## config.mk

```make
export PLATFORM = asap7
export DESIGN_NAME = mc_sequencer_flat
export DESIGN_NICKNAME = d
export VERILOG_FILES = /design/src/rtl/mc_sequencer_if.sv /design/src/rtl/mc_sequencer.sv /design/src/flat_wrapper.sv
export SDC_FILE = /design/constraint.sdc
export NUM_CORES = 1
export LEC_CHECK = 0
export CAP_MARGIN = 20
export CORE_MARGIN = 1.5
export CORE_UTILIZATION = 55
export CORNER = BC
export CTS_CLUSTER_DIAMETER = 5
export CTS_CLUSTER_SIZE = 25
export DETAILED_ROUTE_END_ITERATION = 10
export DONT_BUFFER_PORTS = 1
export GPL_TIMING_DRIVEN = 0
export PLACE_DENSITY = 0.85
export SYNTH_ARGS = -nofsm -noshare
export SYNTH_HDL_FRONTEND = slang
export SYNTH_SLANG_ARGS = --single-unit
export TNS_END_PERCENT = 10
```

## constraint.sdc

```tcl
# times in ps, capacitances in fF
create_clock -name clk -period 170 [get_ports clk]
set_input_delay 8.5 -clock clk [delete_from_list [all_inputs] [get_ports clk]]
set_output_delay 8.5 -clock clk [all_outputs]
set_load 2 [all_outputs]
```

## src/rtl/mc_sequencer_if.sv

```systemverilog
// ---------------------------------------------------------------------------
// mc_sequencer_if
// Bundle between the multicycle control sequencer and its datapath.
//   From datapath : op[5:0], funct[5:0], zero, memready
//   To datapath   : iord, irwrite, memwrite, regwrite, pcen, regdst,
//                   memtoreg, alusrca, alusrcb[1:0], pcsrc[1:0],
//                   alucontrol[2:0], state[3:0], instrdone
// master = sequencer side, slave = datapath side.
// ---------------------------------------------------------------------------
interface mc_sequencer_if;
    logic [5:0] op;
    logic [5:0] funct;
    logic       zero;
    logic       memready;
    logic       iord;
    logic       irwrite;
    logic       memwrite;
    logic       regwrite;
    logic       pcen;
    logic       regdst;
    logic       memtoreg;
    logic       alusrca;
    logic [1:0] alusrcb;
    logic [1:0] pcsrc;
    logic [2:0] alucontrol;
    logic [3:0] state;
    logic       instrdone;

    modport master (
        input  op, funct, zero, memready,
        output iord, irwrite, memwrite, regwrite, pcen, regdst, memtoreg,
               alusrca, alusrcb, pcsrc, alucontrol, state, instrdone
    );

    modport slave (
        output op, funct, zero, memready,
        input  iord, irwrite, memwrite, regwrite, pcen, regdst, memtoreg,
               alusrca, alusrcb, pcsrc, alucontrol, state, instrdone
    );
endinterface

```

## src/rtl/mc_sequencer.sv

```systemverilog
// ---------------------------------------------------------------------------
// mc_sequencer
// Control FSM for a multicycle MIPS-style datapath (lw, sw, R-type, beq,
// bne, addi, ori, j). Only the state register is sequential; every control
// output is decoded combinationally from state, op, funct, zero, memready.
//   clk   : clock, rising edge
//   reset : synchronous active-high reset
//   bus   : mc_sequencer_if.master (opcode/flags in, control strobes out)
// ---------------------------------------------------------------------------
module mc_sequencer (
    input  logic                  clk,
    input  logic                  reset,
    mc_sequencer_if.master        bus
);

    typedef enum logic [3:0] {
        S_FETCH   = 4'd0,
        S_DECODE  = 4'd1,
        S_MEMADR  = 4'd2,
        S_MEMRD   = 4'd3,
        S_MEMWB   = 4'd4,
        S_MEMWR   = 4'd5,
        S_EXECUTE = 4'd6,
        S_ALUWB   = 4'd7,
        S_BRANCH  = 4'd8,
        S_IMMEX   = 4'd9,
        S_IMMWB   = 4'd10,
        S_JUMP    = 4'd11
    } state_t;

    localparam logic [5:0] OP_RTYPE = 6'b000000;
    localparam logic [5:0] OP_LW    = 6'b100011;
    localparam logic [5:0] OP_SW    = 6'b101011;
    localparam logic [5:0] OP_BEQ   = 6'b000100;
    localparam logic [5:0] OP_BNE   = 6'b000101;
    localparam logic [5:0] OP_ADDI  = 6'b001000;
    localparam logic [5:0] OP_ORI   = 6'b001101;
    localparam logic [5:0] OP_J     = 6'b000010;

    state_t state_q, state_d;

    // Returns {mapped, alucontrol}; unmapped functs report 0 with add.
    function automatic logic [3:0] funct_map(input logic [5:0] f);
        case (f)
            6'b100000: funct_map = 4'b1_010;
            6'b100010: funct_map = 4'b1_110;
            6'b100100: funct_map = 4'b1_000;
            6'b100101: funct_map = 4'b1_001;
            6'b101010: funct_map = 4'b1_111;
            default:   funct_map = 4'b0_010;
        endcase
    endfunction

    logic [3:0] fmap;
    assign fmap = funct_map(bus.funct);

    always_ff @(posedge clk) begin
        if (reset) state_q <= S_FETCH;
        else       state_q <= state_d;
    end

    always_comb begin
        state_d        = state_q;
        bus.iord       = 1'b0;
        bus.irwrite    = 1'b0;
        bus.memwrite   = 1'b0;
        bus.regwrite   = 1'b0;
        bus.pcen       = 1'b0;
        bus.regdst     = 1'b0;
        bus.memtoreg   = 1'b0;
        bus.alusrca    = 1'b0;
        bus.alusrcb    = 2'b00;
        bus.pcsrc      = 2'b00;
        bus.alucontrol = 3'b010;
        bus.instrdone  = 1'b0;

        case (state_q)
            S_FETCH: begin
                bus.alusrcb = 2'b01;
                bus.irwrite = bus.memready;
                bus.pcen    = bus.memready;
                if (bus.memready) state_d = S_DECODE;
            end
            S_DECODE: begin
                bus.alusrcb = 2'b11;
                case (bus.op)
                    OP_LW, OP_SW:     state_d = S_MEMADR;
                    OP_RTYPE:         state_d = S_EXECUTE;
                    OP_BEQ, OP_BNE:   state_d = S_BRANCH;
                    OP_ADDI, OP_ORI:  state_d = S_IMMEX;
                    OP_J:             state_d = S_JUMP;
                    default: begin
                        // Unsupported opcode retires as a no-op.
                        state_d       = S_FETCH;
                        bus.instrdone = 1'b1;
                    end
                endcase
            end
            S_MEMADR: begin
                bus.alusrca = 1'b1;
                bus.alusrcb = 2'b10;
                state_d     = (bus.op == OP_LW) ? S_MEMRD : S_MEMWR;
            end
            S_MEMRD: begin
                bus.iord = 1'b1;
                if (bus.memready) state_d = S_MEMWB;
            end
            S_MEMWB: begin
                bus.memtoreg  = 1'b1;
                bus.regwrite  = 1'b1;
                bus.instrdone = 1'b1;
                state_d       = S_FETCH;
            end
            S_MEMWR: begin
                bus.iord     = 1'b1;
                bus.memwrite = 1'b1;
                if (bus.memready) begin
                    bus.instrdone = 1'b1;
                    state_d       = S_FETCH;
                end
            end
            S_EXECUTE: begin
                bus.alusrca    = 1'b1;
                bus.alucontrol = fmap[2:0];
                if (fmap[3]) begin
                    state_d = S_ALUWB;
                end else begin
                    bus.instrdone = 1'b1;
                    state_d       = S_FETCH;
                end
            end
            S_ALUWB: begin
                bus.regdst     = 1'b1;
                bus.regwrite   = 1'b1;
                bus.instrdone  = 1'b1;
                bus.alucontrol = fmap[2:0];
                state_d        = S_FETCH;
            end
            S_BRANCH: begin
                bus.alusrca    = 1'b1;
                bus.alucontrol = 3'b110;
                bus.pcsrc      = 2'b01;
                bus.instrdone  = 1'b1;
                if (bus.op == OP_BEQ)      bus.pcen = bus.zero;
                else if (bus.op == OP_BNE) bus.pcen = ~bus.zero;
                state_d = S_FETCH;
            end
            S_IMMEX: begin
                bus.alusrca    = 1'b1;
                bus.alusrcb    = 2'b10;
                bus.alucontrol = (bus.op == OP_ORI) ? 3'b001 : 3'b010;
                state_d        = S_IMMWB;
            end
            S_IMMWB: begin
                bus.regwrite   = 1'b1;
                bus.instrdone  = 1'b1;
                bus.alucontrol = (bus.op == OP_ORI) ? 3'b001 : 3'b010;
                state_d        = S_FETCH;
            end
            S_JUMP: begin
                bus.pcsrc     = 2'b10;
                bus.pcen      = 1'b1;
                bus.instrdone = 1'b1;
                state_d       = S_FETCH;
            end
            default: state_d = S_FETCH;
        endcase

        // Reset masks every side-effecting strobe; mux selects still decode.
        if (reset) begin
            bus.pcen      = 1'b0;
            bus.irwrite   = 1'b0;
            bus.regwrite  = 1'b0;
            bus.memwrite  = 1'b0;
            bus.instrdone = 1'b0;
        end
    end

    assign bus.state = state_q;

endmodule

```

## src/flat_wrapper.sv

```systemverilog
// flat-port wrapper written by rule: the top's interface ports become plain ports
module mc_sequencer_flat 
  (clk, reset, bus_op, bus_funct, bus_zero, bus_memready, bus_iord, bus_irwrite, bus_memwrite, bus_regwrite, bus_pcen, bus_regdst, bus_memtoreg, bus_alusrca, bus_alusrcb, bus_pcsrc, bus_alucontrol, bus_state, bus_instrdone);
  mc_sequencer_if bus_i ();
  input  logic clk;
  input  logic reset;
  input wire logic [$bits(bus_i.op)-1:0] bus_op;
  input wire logic [$bits(bus_i.funct)-1:0] bus_funct;
  input wire logic [$bits(bus_i.zero)-1:0] bus_zero;
  input wire logic [$bits(bus_i.memready)-1:0] bus_memready;
  output wire logic [$bits(bus_i.iord)-1:0] bus_iord;
  output wire logic [$bits(bus_i.irwrite)-1:0] bus_irwrite;
  output wire logic [$bits(bus_i.memwrite)-1:0] bus_memwrite;
  output wire logic [$bits(bus_i.regwrite)-1:0] bus_regwrite;
  output wire logic [$bits(bus_i.pcen)-1:0] bus_pcen;
  output wire logic [$bits(bus_i.regdst)-1:0] bus_regdst;
  output wire logic [$bits(bus_i.memtoreg)-1:0] bus_memtoreg;
  output wire logic [$bits(bus_i.alusrca)-1:0] bus_alusrca;
  output wire logic [$bits(bus_i.alusrcb)-1:0] bus_alusrcb;
  output wire logic [$bits(bus_i.pcsrc)-1:0] bus_pcsrc;
  output wire logic [$bits(bus_i.alucontrol)-1:0] bus_alucontrol;
  output wire logic [$bits(bus_i.state)-1:0] bus_state;
  output wire logic [$bits(bus_i.instrdone)-1:0] bus_instrdone;
  assign bus_i.op = bus_op;
  assign bus_i.funct = bus_funct;
  assign bus_i.zero = bus_zero;
  assign bus_i.memready = bus_memready;
  assign bus_iord = bus_i.iord;
  assign bus_irwrite = bus_i.irwrite;
  assign bus_memwrite = bus_i.memwrite;
  assign bus_regwrite = bus_i.regwrite;
  assign bus_pcen = bus_i.pcen;
  assign bus_regdst = bus_i.regdst;
  assign bus_memtoreg = bus_i.memtoreg;
  assign bus_alusrca = bus_i.alusrca;
  assign bus_alusrcb = bus_i.alusrcb;
  assign bus_pcsrc = bus_i.pcsrc;
  assign bus_alucontrol = bus_i.alucontrol;
  assign bus_state = bus_i.state;
  assign bus_instrdone = bus_i.instrdone;
  mc_sequencer u_core (.clk(clk), .reset(reset), .bus(bus_i));
endmodule
```

# After elaboration in Yosys (flattened, before gate mapping)
# Index checks and enable logic that the tools add are counted.
# W data, S select, Z words.
op_classes:
  addsub: 0
  n_mul: 0
  div: 0
  magnitude_cmp: 0
  eq_ne: 26
  shift: 0
  n_mux: 31
  bitwise: 1
  n_reduce_logical: 14
ops:
  columns: ["operator", "count"]
  rows:
  - ["$eq A6 B6 Y1 const B", 7]
  - ["$pmux W4 S5", 2]
  - ["$pmux W4 S7", 1]
  - ["$mux W1", 17]
  - ["$eq A4 B3 Y1 const B", 4]
  - ["$eq A4 B4 Y1 const B", 4]
  - ["$reduce_or A2 Y1", 7]
  - ["$eq A6 B3 Y1 const B", 2]
  - ["$eq A6 B4 Y1 const B", 2]
  - ["$mux W4", 3]
  - ["$pmux W3 S3", 1]
  - ["$eq A4 B2 Y1 const B", 2]
  - ["$reduce_or A8 Y1", 1]
  - ["$eq A6 B2 Y1 const B", 1]
  - ["$logic_not A6 Y1", 1]
  - ["$mux W3", 2]
  - ["$ne A2 B2 Y1 const B", 3]
  - ["$pmux W2 S3", 1]
  - ["$reduce_or A5 Y1", 1]
  - ["$eq A4 B1 Y1 const B", 1]
  - ["$logic_not A4 Y1", 1]
  - ["$pmux W1 S4", 1]
  - ["$pmux W2 S2", 1]
  - ["$reduce_or A4 Y1", 1]
  - ["other kinds (5)", 5]
word_totals:
  regBits: 4
  latch_bits: 0
  ram_bits: 0
  mem_bits_ro: 0
  out_inout_bits: 20
  elab_cells: 73
  mem_count: 0

# Longest topological paths before layout
# Gate-level depths: netlist (run 1).
logic_depth:
  ltp_word: 5
  depth_mapped: 6
  depth_no_buf: 5

# Worst setup path after synthesis (run 1)
# Ideal clock, no wire load.
synth_path:
  path_type: "reg2out"
  startpoint: "register u_core.state_q[1], in the netlist u_core.bus.state[1]"
  endpoint: "output bus_pcen"
  t_arrival_ps: 161.0
  required_ps: 161.5
  setup_slack_ps: 0.5
  path_stages_with_launch: 7
  n_path_buf: 1
  path_cell_list: "DFFHQNx1 BUFx6f NAND2x2 OR5x1 OR4x1 NAND2x1 AO21x2"
synth_via:
  elab_chain_len: 3
  word_cells_on_any_way: 5
synth_rtl:
  columns: ["element", "line_no", "rtl"]
  rows:
  - ["start: declaration", "mc_sequencer.sv:40", "state_t state_q, state_d;"]
  - ["start signal: assignment", "mc_sequencer.sv:59", "else state_q <= state_d;"]
  - ["$eq A4 B4 Y1 or $logic_not A4 Y1 (tied branches)", "mc_sequencer.sv:77", "case (state_q)"]
  - ["$pmux W1 S3 *", "mc_sequencer.sv:77", null]
  - ["$mux W1 *", "mc_sequencer.sv:170", "if (reset) begin"]
  - ["end: declaration", "flat_wrapper.sv:15", "output wire logic [$bits(bus_i.pcen)-1:0] bus_pcen;"]
# Mark *: on every way between the ends. The rest lies on a longest branch, timed or not.

# Worst setup path after layout (run 1)
# Same ends and word-level chain as after synthesis.

==> results of run 1 <==
-- layout make-up --
type | count | area [um^2]
repair buffers | 8 | 0.758
multi-input cells | 86 | 8.95
inverters | 16 | 0.773
clock buffers | 3 | 0.219
plain buffers | 5 | 0.656
well taps | 32 | 0.933
flip-flops and latches | 4 | 1.20
fillers | 109 | 5.88
-- timing repair --
item | CTS | global route
setup endpoints to repair | 9 | 10
pin swaps | 2 | 0
gates resized for setup | 8 | 0
setup buffers | 8 | 0
-- cell usage in the layout, fill, tap and decap left out, drive strengths merged, types with 6 or more instances in the layout --
cell,n
OR4,6
AND3,11
NAND2,9
AND4,6
OR3,8
INV,16
OA21,7
BUF,16
-- Yosys cell counts, drive strengths merged (3+ instances only) --
library cell	number
INV	16
AND3	11
NAND2	9
OR3	8
OA21	7
AND4	6
OR4	6
AND2	5
AO21	5
BUF	5
NOR2	5
OA211	5
DFFHQN	4
AND5	3
OR2	3
-- power by group --
| group | internal, mW | switching (mW) |
|---|---|---|
| logic | 0.109 | 0.123 |
| clock network | 0.0232 | 0.0146 |
| registers | 0.0498 | 0.00875 |
-- routing by layer --
metal,vias to the layer above,GRT usage,wire [um]
M1,426,-,-
M2,603,0.122,97
M3,103,0.124,138
M4,18,0.0337,46
M5,0,0.0197,15
M6,0,0,0
M7,-,0,0
-- critical path, cell delays in order (launching register included) --
cell and delay, ps:
DFFHQNx2 43, BUFx6f 16, NAND2x2 6, OR5x1 32, OR4x1 29, NAND2x1 9, AO21x2 18
-- through the flow --
stage | utilization | TNS, ps | hold WS, ps
4_1_cts | 0.697 | -81.5 | 2.67
3_3_place_gp | 0.636 | -28.7 | 28.7
3_5_place_dp | 0.636 | -29.7 | 29.5
6_report | 0.697 | -88.0 | 3.25
5_1_grt | 0.697 | -126 | 4.24
2_1_floorplan | - | 0 | 25.1
-- cell families (layout without fill, tap and decap cells) --
logic type | after synthesis | count (layout) | synth area share
AOI/OAI and AO/OA | 24 | 24 | 0.237
xor gates and xnor gates | 3 | 3 | 0.0462
buffers and inverters | 21 | 32 | 0.117
DFF | 4 | 4 | 0.103
and+or+nand+nor | 59 | 59 | 0.497
-- worst max path at each step --
stage                                           from  endpoint  slack, ps  cells past startpoint
floorplan           u_core.bus.state[1]$_SDFFE_PP0P_  bus_pcen        0.5                      6
global placement    u_core.bus.state[1]$_SDFFE_PP0P_  bus_pcen         -9                      6
detailed placement  u_core.bus.state[1]$_SDFFE_PP0P_  bus_pcen         -8                      6
CTS                 u_core.bus.state[1]$_SDFFE_PP0P_  bus_pcen        -17                      6
global route        u_core.bus.state[1]$_SDFFE_PP0P_  bus_pcen        -22                      6
finish              u_core.bus.state[1]$_SDFFE_PP0P_  bus_pcen        -18                      6
==> run_results.csv, run 1 <==
group,metric,value,unit
worst_setup_path,startpoint_type,"flip-flop",
sta,slew_viol_final,0,
worst_setup_path,reg2regPathDepth,7,
routing,final_antenna_net_count,0,
synthesis,synth_seq_area_share,0.103,
sta,skew,0.768,ps
die,floorplan.core_area,19.4,um^2
die,die_w,7.55,um
die,chipHeight,7.55,um
sta,worst_slew_pin_slew,51.0,ps
clock_tree,holdBufCountCts,0,
sta,rsz0062_at_grt,"true",
power,ir_drop,6910,uV
sta,slew_headroom,0.840,
sta,fin_crit_sh,1.11,
synthesis,synthArstFlopShare,0,
routing,drc,0,
hold_path,worstHoldStart,"reset",
place,place_ws,-8.50,ps
routing,vias,1150,
layout,largest_register_ffs,4,
clock_tree,cts.sinks,4,
layout,drive_above_1_share,0.393,
run,cap_violations,0,
routing,wl,297,um
place,place_area,12.3,um^2
synthesis,syn_nets,127,
synthesis,synth_top_cell_area_share,0.103,
sta,period_needed,188,ps
sta,max_freq,5.31,GHz
worst_setup_path,critPathCaptureType,"output port",
routing,drtPass1Iterations,4,
worst_setup_path,worstPathArrival,180,ps
hold_path,hp-class,"primary input to flip-flop",
sta,hold_viol,0,
clock_tree,cts_tree,"done",
worst_setup_path,r2r_start,"u_core.bus.state[2]$_SDFFE_PP0P_",
worst_setup_path,r2r_setup_slack,-10,ps
die,rows,16,
global_route,grt_pass1_wl,467,um
worst_setup_path,critPathRequiredTime,162,ps
place,dp_hpwl,232,um
global_route,grt_max_degree,11,
power,p_per_area,24400,nW/um^2
synthesis,synthCells,111,
power,power,0.329,mW
routing,vias_per_cell,7.47,
hold_path,hold_path_depth,2,
clock_tree,htreeDepth,1,
hold_path,min_to,"u_core.bus.state[3]$_SDFFE_PP0P_",
die,dieArea,57.0,um^2
place,gp_congestion,0.495,
die,io_pins,36,
synthesis,netlist_area,11.4,um^2
power,leakage,9.82,nW
place,io_buffers,0,
clock_tree,numCtsBuffers,3,
die,start_util,0.587,
routing,wl_per_cell,1.93,um
clock_tree,cts_max_path_buffers,2,
layout,antenna_cells,0,
layout,fin_nets,140,
place,place_inst,143,
clock_tree,clkLatencyLatePin,25,ps
sta,setup_ws,-18.4,ps
synthesis,yosys_register_bits,4,
clock_tree,clk_pin_slew,7,ps
global_route,grt_usage,0.0616,
sta,finalSetupViolations,8,
layout,final_cells,154,
synthesis,yosysTopAreaCell,"DFFHQNx1",
synthesis,synth.area.top_cells,"DFFHQNx1 (10%), OA21x2 (6.3%), AND3x1 (6.2%), NAND2x1 (6.2%), OR3x1 (6.2%)",
synthesis,ys.warnings.count,1,
global_route,grt_pass1_vias,1045,
synthesis,synthDistinctLibCells,30,
outcome,outcome,"finished with violations",
worst_setup_path,path_class,"flip-flop to output port",
clock_tree,clockRootBuffer,"BUFx2",
synthesis,avgSynthCellArea,0.102,um^2
worst_setup_path,cp_max_fo,3,
routing,drtIter0Drc,46,
layout,areaGrowthSynthToFinish,18.6,%
outcome,violations,"negative setup slack",
synthesis,synth_ff_type,"DFFHQNx1",
global_route,overflow,0,
worst_setup_path,r2r_end,"u_core.bus.state[2]$_SDFFE_PP0P_",
layout,fin_area,13.5,um^2
Note: power is estimated with default switching activity, not from simulation.
==> run 2, diff against run 1 <==
- SETUP_SLACK_MARGIN: default -> 2.0
==> run 2 against run 1 <==
Fmax shrank 1.2%. First-iteration DRC count down 15%. Highest routed layer unchanged. Critical path type unchanged. Combinational power decreased by 3%. Die area stayed put. Critical endpoint unchanged. Hold slack lost 0.36 ps. The run still ends with negative setup slack unresolved.
==> run_results.csv, run 2 (synthesis results as in run 1) <==
group,metric,value,unit
outcome,outcome,"finished with violations",
outcome,violations,"negative setup slack",
sta,finalSetupViolations,8,
sta,slew_headroom,0.843,
hold_path,hp-class,"primary input to flip-flop",
worst_setup_path,r2r_end,"u_core.bus.state[0]$_SDFFE_PP0P_",
clock_tree,clkLatencyLatePin,27,ps
global_route,grt_pass1_vias,1018,
sta,worst_slew_pin_slew,50.2,ps
layout,areaGrowthSynthToFinish,19.0,%
sta,max_freq,5.24,GHz
power,p_clk_frac,0.145,
sta,rsz0062_at_grt,"true",
global_route,grt_pass1_wl,459,um
routing,drtPass1Iterations,3,
worst_setup_path,critPathCaptureType,"output port",
worst_setup_path,r2r_setup_slack,-7,ps
routing,drt-m2-wl,95,um
layout,utilization,0.699,
clock_tree,cts.sinks,4,
sta,setup_ws,-20.7,ps
clock_tree,cts_max_path_buffers,2,
global_route,overflow,0,
worst_setup_path,startpoint_type,"flip-flop",
worst_setup_path,worstPathArrival,182,ps
routing,wl_m3,134,um
worst_setup_path,reg2regPathDepth,6,
hold_path,worstHoldStart,"reset",
place,dp_hpwl,230,um
layout,largest_register_ffs,4,
die,floorplan.core_area,19.4,um^2
hold_path,min_to,"u_core.bus.state[3]$_SDFFE_PP0P_",
worst_setup_path,cp_max_fo,4,
die,die_w,7.55,um
place,io_buffers,0,
sta,fin_crit_sh,1.12,
routing,vias_per_cell,7.24,
power,leakage,9.79,nW
clock_tree,numCtsBuffers,3,
die,chipHeight,7.55,um
worst_setup_path,critPathLaunch,"u_core.bus.state[1]$_SDFFE_PP0P_",
clock_tree,holdBufCountCts,0,
die,dieArea,57.0,um^2
power,sw_frac_of_total,0.440,
routing,final_antenna_net_count,0,
sta,hold_slack,2.89,ps
run,cap_violations,0,
power,intPower,0.187,mW
routing,wl_m4,49,um
power,power.switching,0.147,mW
layout,fin_area,13.5,um^2
worst_setup_path,critPathRequiredTime,162,ps
routing,wl_per_cell,1.91,um
place,place_inst,143,
sta,period_needed,191,ps
power,ir_drop,8760,uV
global_route,grt_max_degree,11,
sta,skew,1.81,ps
hold_path,hold_path_depth,2,
clock_tree,clk_pin_slew,10,ps
worst_setup_path,path_class,"flip-flop to output port",
place,gp_congestion,0.499,
power,p_per_area,24700,nW/um^2
worst_setup_path,r2r_start,"u_core.bus.state[1]$_SDFFE_PP0P_",
layout,final_cell_mix,"INVx1 (14), OR3x1 (8), AND3x1 (8), BUFx3 (8), NAND2x1 (8)",
layout,final_common_cell,"INVx1",
routing,vias,1122,
die,rows,16,
power,p_seq_frac,0.181,
routing,drtIter0Drc,39,
layout,fin_nets,140,
place,place_area,12.3,um^2
sta,slew_viol_final,0,
sta,hold_viol,0,
die,start_util,0.587,
power,p_comb_frac,0.674,
global_route,grt_usage,0.0604,
clock_tree,clockRootBuffer,"BUFx2",
die,io_pins,36,
layout,final_cells,155,
clock_tree,htreeDepth,1,
layout,antenna_cells,0,
routing,drc,0,
layout,drive_above_1_share,0.390,
routing,wl,296,um
clock_tree,cts_tree,"done",
run 2: metal layers:
metal / GRT usage / vias up / part of all wire
M1: - / 427 / -
M2: 0.116 / 575 / 0.32
M3: 0.121 / 102 / 0.45
M4: 0.0352 / 18 / 0.17
M5: 0.0226 / 0 / 0.057
M6: 0 / 0 / 0
M7: 0 / - / 0
run 2: area by class of cell:
type | instances | area, um^2
multi-input cells | 86 | 8.98
fillers | 122 | 5.83
flip-flops and latches | 4 | 1.21
well taps | 32 | 0.933
repair buffers | 8 | 0.758
inverters | 16 | 0.758
plain buffers | 5 | 0.598
clock buffers | 4 | 0.292
run 2: metrics by stage:
step / setup WS [ps] / setup TNS (ps) / total power, mW
floorplan: 3.95 / 0 / 0.239
global placement: -6.43 / -21.9 / 0.255
detailed placement: -6.63 / -22.4 / 0.258
CTS: -24.4 / -110 / 0.316
global route: -25.1 / -118 / 0.345
finish: -20.7 / -86.4 / 0.335
run 2: power by group through the flow:
stage	registers [mW]	clock network, mW	logic [mW]
2_1_floorplan	0.0613	0	0.178
3_3_place_gp	0.0632	0	0.192
3_5_place_dp	0.0632	0	0.195
4_1_cts	0.0611	0.0478	0.207
5_1_grt	0.0610	0.0503	0.234
6_report	0.0606	0.0486	0.226
run 2: timing repair:
| item | 4_1_cts | 5_1_grt |
|---|---|---|
| pin swaps | 2 | 0 |
| setup buffers | 3 | 5 |
| gates cloned | 0 | 0 |
| endpoints found under the setup margin | 9 | 12 |
| gates resized for setup | 2 | 3 |
run 2: critical path, cell delays in order, from the launching register on:
cell and delay, ps:
DFFHQNx2 44, BUFx6f 17, NAND2x2 6, OR5x1 32, OR4x1 29, NAND2x1 9, AO21x2 18
run 2: worst max-delay path by stage:
stage | end | slack [ps]
2_1_floorplan | bus_pcen | 4
3_3_place_gp | u_core.bus.state[2]$_SDFFE_PP0P_ | -6
3_5_place_dp | u_core.bus.state[2]$_SDFFE_PP0P_ | -7
4_1_cts | bus_pcen | -24
5_1_grt | bus_pcen | -25
6_report | bus_pcen | -21
==> run 3, diff against run 2 <==
- GPL_TIMING_DRIVEN: 0 -> default
==> run 3 against run 2 <==
The run still ends with negative setup slack unresolved. Register-to-register slack about the same. Fmax is 3.0% lower. Via count is 1.7% higher. Hold slack got worse by 0.17 ps. Power up 8.8%. Die area is the same. Sequential cell count stayed put. Sequential share of layout area shrank 0.79 points. Global-route usage increased by 0.92 points. Final area up 7.0%. Final cell count increased by 7.1%. Largest cell class unchanged. Highest routed layer unchanged.
==> run_results.csv, run 3 (synthesis results as in run 1) <==
group,metric,value,unit
routing,wl_per_cell,1.87,um
global_route,m2_usage,0.127,
worst_setup_path,critPathLaunch,"u_core.bus.state[1]$_SDFFE_PP0P_",
sta,skew,1.90,ps
worst_setup_path,critPathRequiredTime,162,ps
sta,hold_slack,2.72,ps
worst_setup_path,startpoint_type,"flip-flop",
sta,setup_ws,-26.6,ps
routing,drtPass1Iterations,4,
die,io_pins,36,
layout,fin_nets,151,
routing,drtIter0Drc,34,
worst_setup_path,crit_chain,"BUFx6f -> NAND2x2 -> OR5x1 -> OR4x1 -> NAND2x1 -> AO21x2",
clock_tree,clkLatencyLatePin,27,ps
global_route,grtUsagem4,0.0388,
routing,drc,0,
routing,vias_per_cell,6.87,
clock_tree,cts.sinks,4,
hold_path,hold_path_depth,2,
worst_setup_path,slowest_stage,"DFFHQNx2",
place,place_area,13.7,um^2
outcome,violations,"negative setup slack",
die,dieArea,57.0,um^2
worst_setup_path,path_class,"flip-flop to output port",
power,leakage,10.7,nW
worst_setup_path,reg2regPathDepth,6,
run,cap_violations,0,
sta,max_freq,5.09,GHz
global_route,grt_max_degree,12,
routing,wl,311,um
routing,vias,1141,
place,dp_hpwl,261,um
sta,fin_crit_sh,1.16,
place,gp_congestion,0.514,
global_route,busiest_layer,"M3",
layout,utilization,0.748,
sta,rsz0062_at_grt,"true",
worst_setup_path,critical_path.top_delay_family,"simple AND/OR/NAND/NOR gates",
clock_tree,clk_pin_slew,9,ps
sta,finalSetupViolations,8,
global_route,grt_pass1_wl,513,um
global_route,grt_usage,0.0696,
die,chipHeight,7.55,um
layout,final_common_cell,"BUFx3",
routing,final_antenna_net_count,0,
clock_tree,holdBufCountCts,0,
layout,final_cell_mix,"BUFx3 (20), INVx1 (11), OR3x1 (8), AND3x1 (8), NAND2x1 (8)",
layout,largest_register_ffs,4,
layout,drive_above_1_share,0.448,
die,start_util,0.587,
global_route,grt_pass1_vias,1101,
place,io_buffers,0,
worst_setup_path,worst-path-buf-inv,1,
layout,nFillCells,115,
global_route,overflow,0,
power,power,0.364,mW
die,rows,16,
hold_path,worstHoldStart,"reset",
clock_tree,clockRootBuffer,"BUFx2",
clock_tree,htreeDepth,1,
worst_setup_path,worstPathArrival,188,ps
worst_setup_path,cp_max_fo,5,
layout,fin_area,14.5,um^2
sta,period_needed,197,ps
power,p_per_area,25200,nW/um^2
sta,worst_slew_pin_slew,40.7,ps
sta,slew_viol_final,0,
global_route,grt_use_m3,0.138,
die,floorplan.core_area,19.4,um^2
layout,areaGrowthSynthToFinish,27.3,%
outcome,outcome,"finished with violations",
worst_setup_path,r2r_setup_slack,-8,ps
power,ir_drop,8140,uV
die,die_w,7.55,um
clock_tree,cts_tree,"done",
sta,hold_viol,0,
layout,antenna_cells,0,
clock_tree,cts_max_path_buffers,2,
sta,slew_headroom,0.873,
hold_path,hp-class,"primary input to flip-flop",
worst_setup_path,critPathCaptureType,"output port",
hold_path,min_to,"u_core.bus.state[3]$_SDFFE_PP0P_",
worst_setup_path,r2r_end,"u_core.bus.state[2]$_SDFFE_PP0P_",
clock_tree,numCtsBuffers,3,
worst_setup_path,r2r_start,"u_core.bus.state[1]$_SDFFE_PP0P_",
sta,setup_tns,-86.3,ps
worst_setup_path,critical-path-max-stage-delay,49,ps
==> run 3: cell types whose count changed in the layout (fill, tap and decap cells not counted) <==
cell | previous run | this run
AND3x4 | 1 | 0
AND3x2 | 2 | 3
AND2x2 | 5 | 4
DFFHQNx1 | 1 | 3
BUFx3 | 8 | 20
AND2x4 | 0 | 1
DFFHQNx2 | 3 | 1
INVx1 | 14 | 11
BUFx2 | 5 | 4
INVx2 | 0 | 3
==> run 3: area by class of cell <==
class                           count  area (um^2)  share of cell area
Multi-Input combinational cell     86         8.94               0.617
Timing Repair Buffer               24         2.33               0.161
Sequential cell                     4         1.18              0.0816
Tap cell                           32        0.933              0.0645
Inverter                           16        0.802              0.0554
Clock buffer                        4        0.292              0.0201
==> run 3: power breakdown <==
part	switching (mW)	internal (mW)	total [mW]
Sequential	0.00972	0.0487	0.0585
Combinational	0.125	0.132	0.258
Clock	0.0175	0.0307	0.0482
Total	0.153	0.211	0.364
==> run 3: how the worst max path moves through the flow <==
stage / to / slack (ps) / depth (start not counted)
after floorplan: bus_pcen / 4 / 6
after global placement: bus_pcen / -2 / 6
after detailed placement: bus_pcen / -4 / 6
after CTS: bus_pcen / -25 / 6
after global routing: bus_pcen / -31 / 6
final: bus_pcen / -27 / 6
==> run 3: timing repair <==
action	in CTS	in global routing
gates resized for setup	7	0
pin swaps	7	0
endpoints found under the setup margin	9	13
setup buffers	2	1
==> run 3: through the flow <==
stage / worst slack (ps) / std cells
final: -26.6 / 166
after global routing: -31.2 / 166
after CTS: -25.1 / 165
after detailed placement: -3.98 / 159
after global placement: -1.50 / 159
after floorplan: 3.95 / 111
==> run 3: worst register-to-register path, stage delays in order (launching register included) <==
cell      delay [ps]
DFFHQNx2          50
BUFx3             21
XOR2x1            18
AND3x2            15
OA21x2            22
AO21x2            23
OA211x2           23
==> run 3: routing by layer <==
metal,wire length [um],vias to the layer above,part of all wire
M4,46,21,0.15
M7,0,-,0
M6,0,0,0
M3,144,90,0.46
M2,100,580,0.32
M5,20,0,0.064
M1,-,450,-
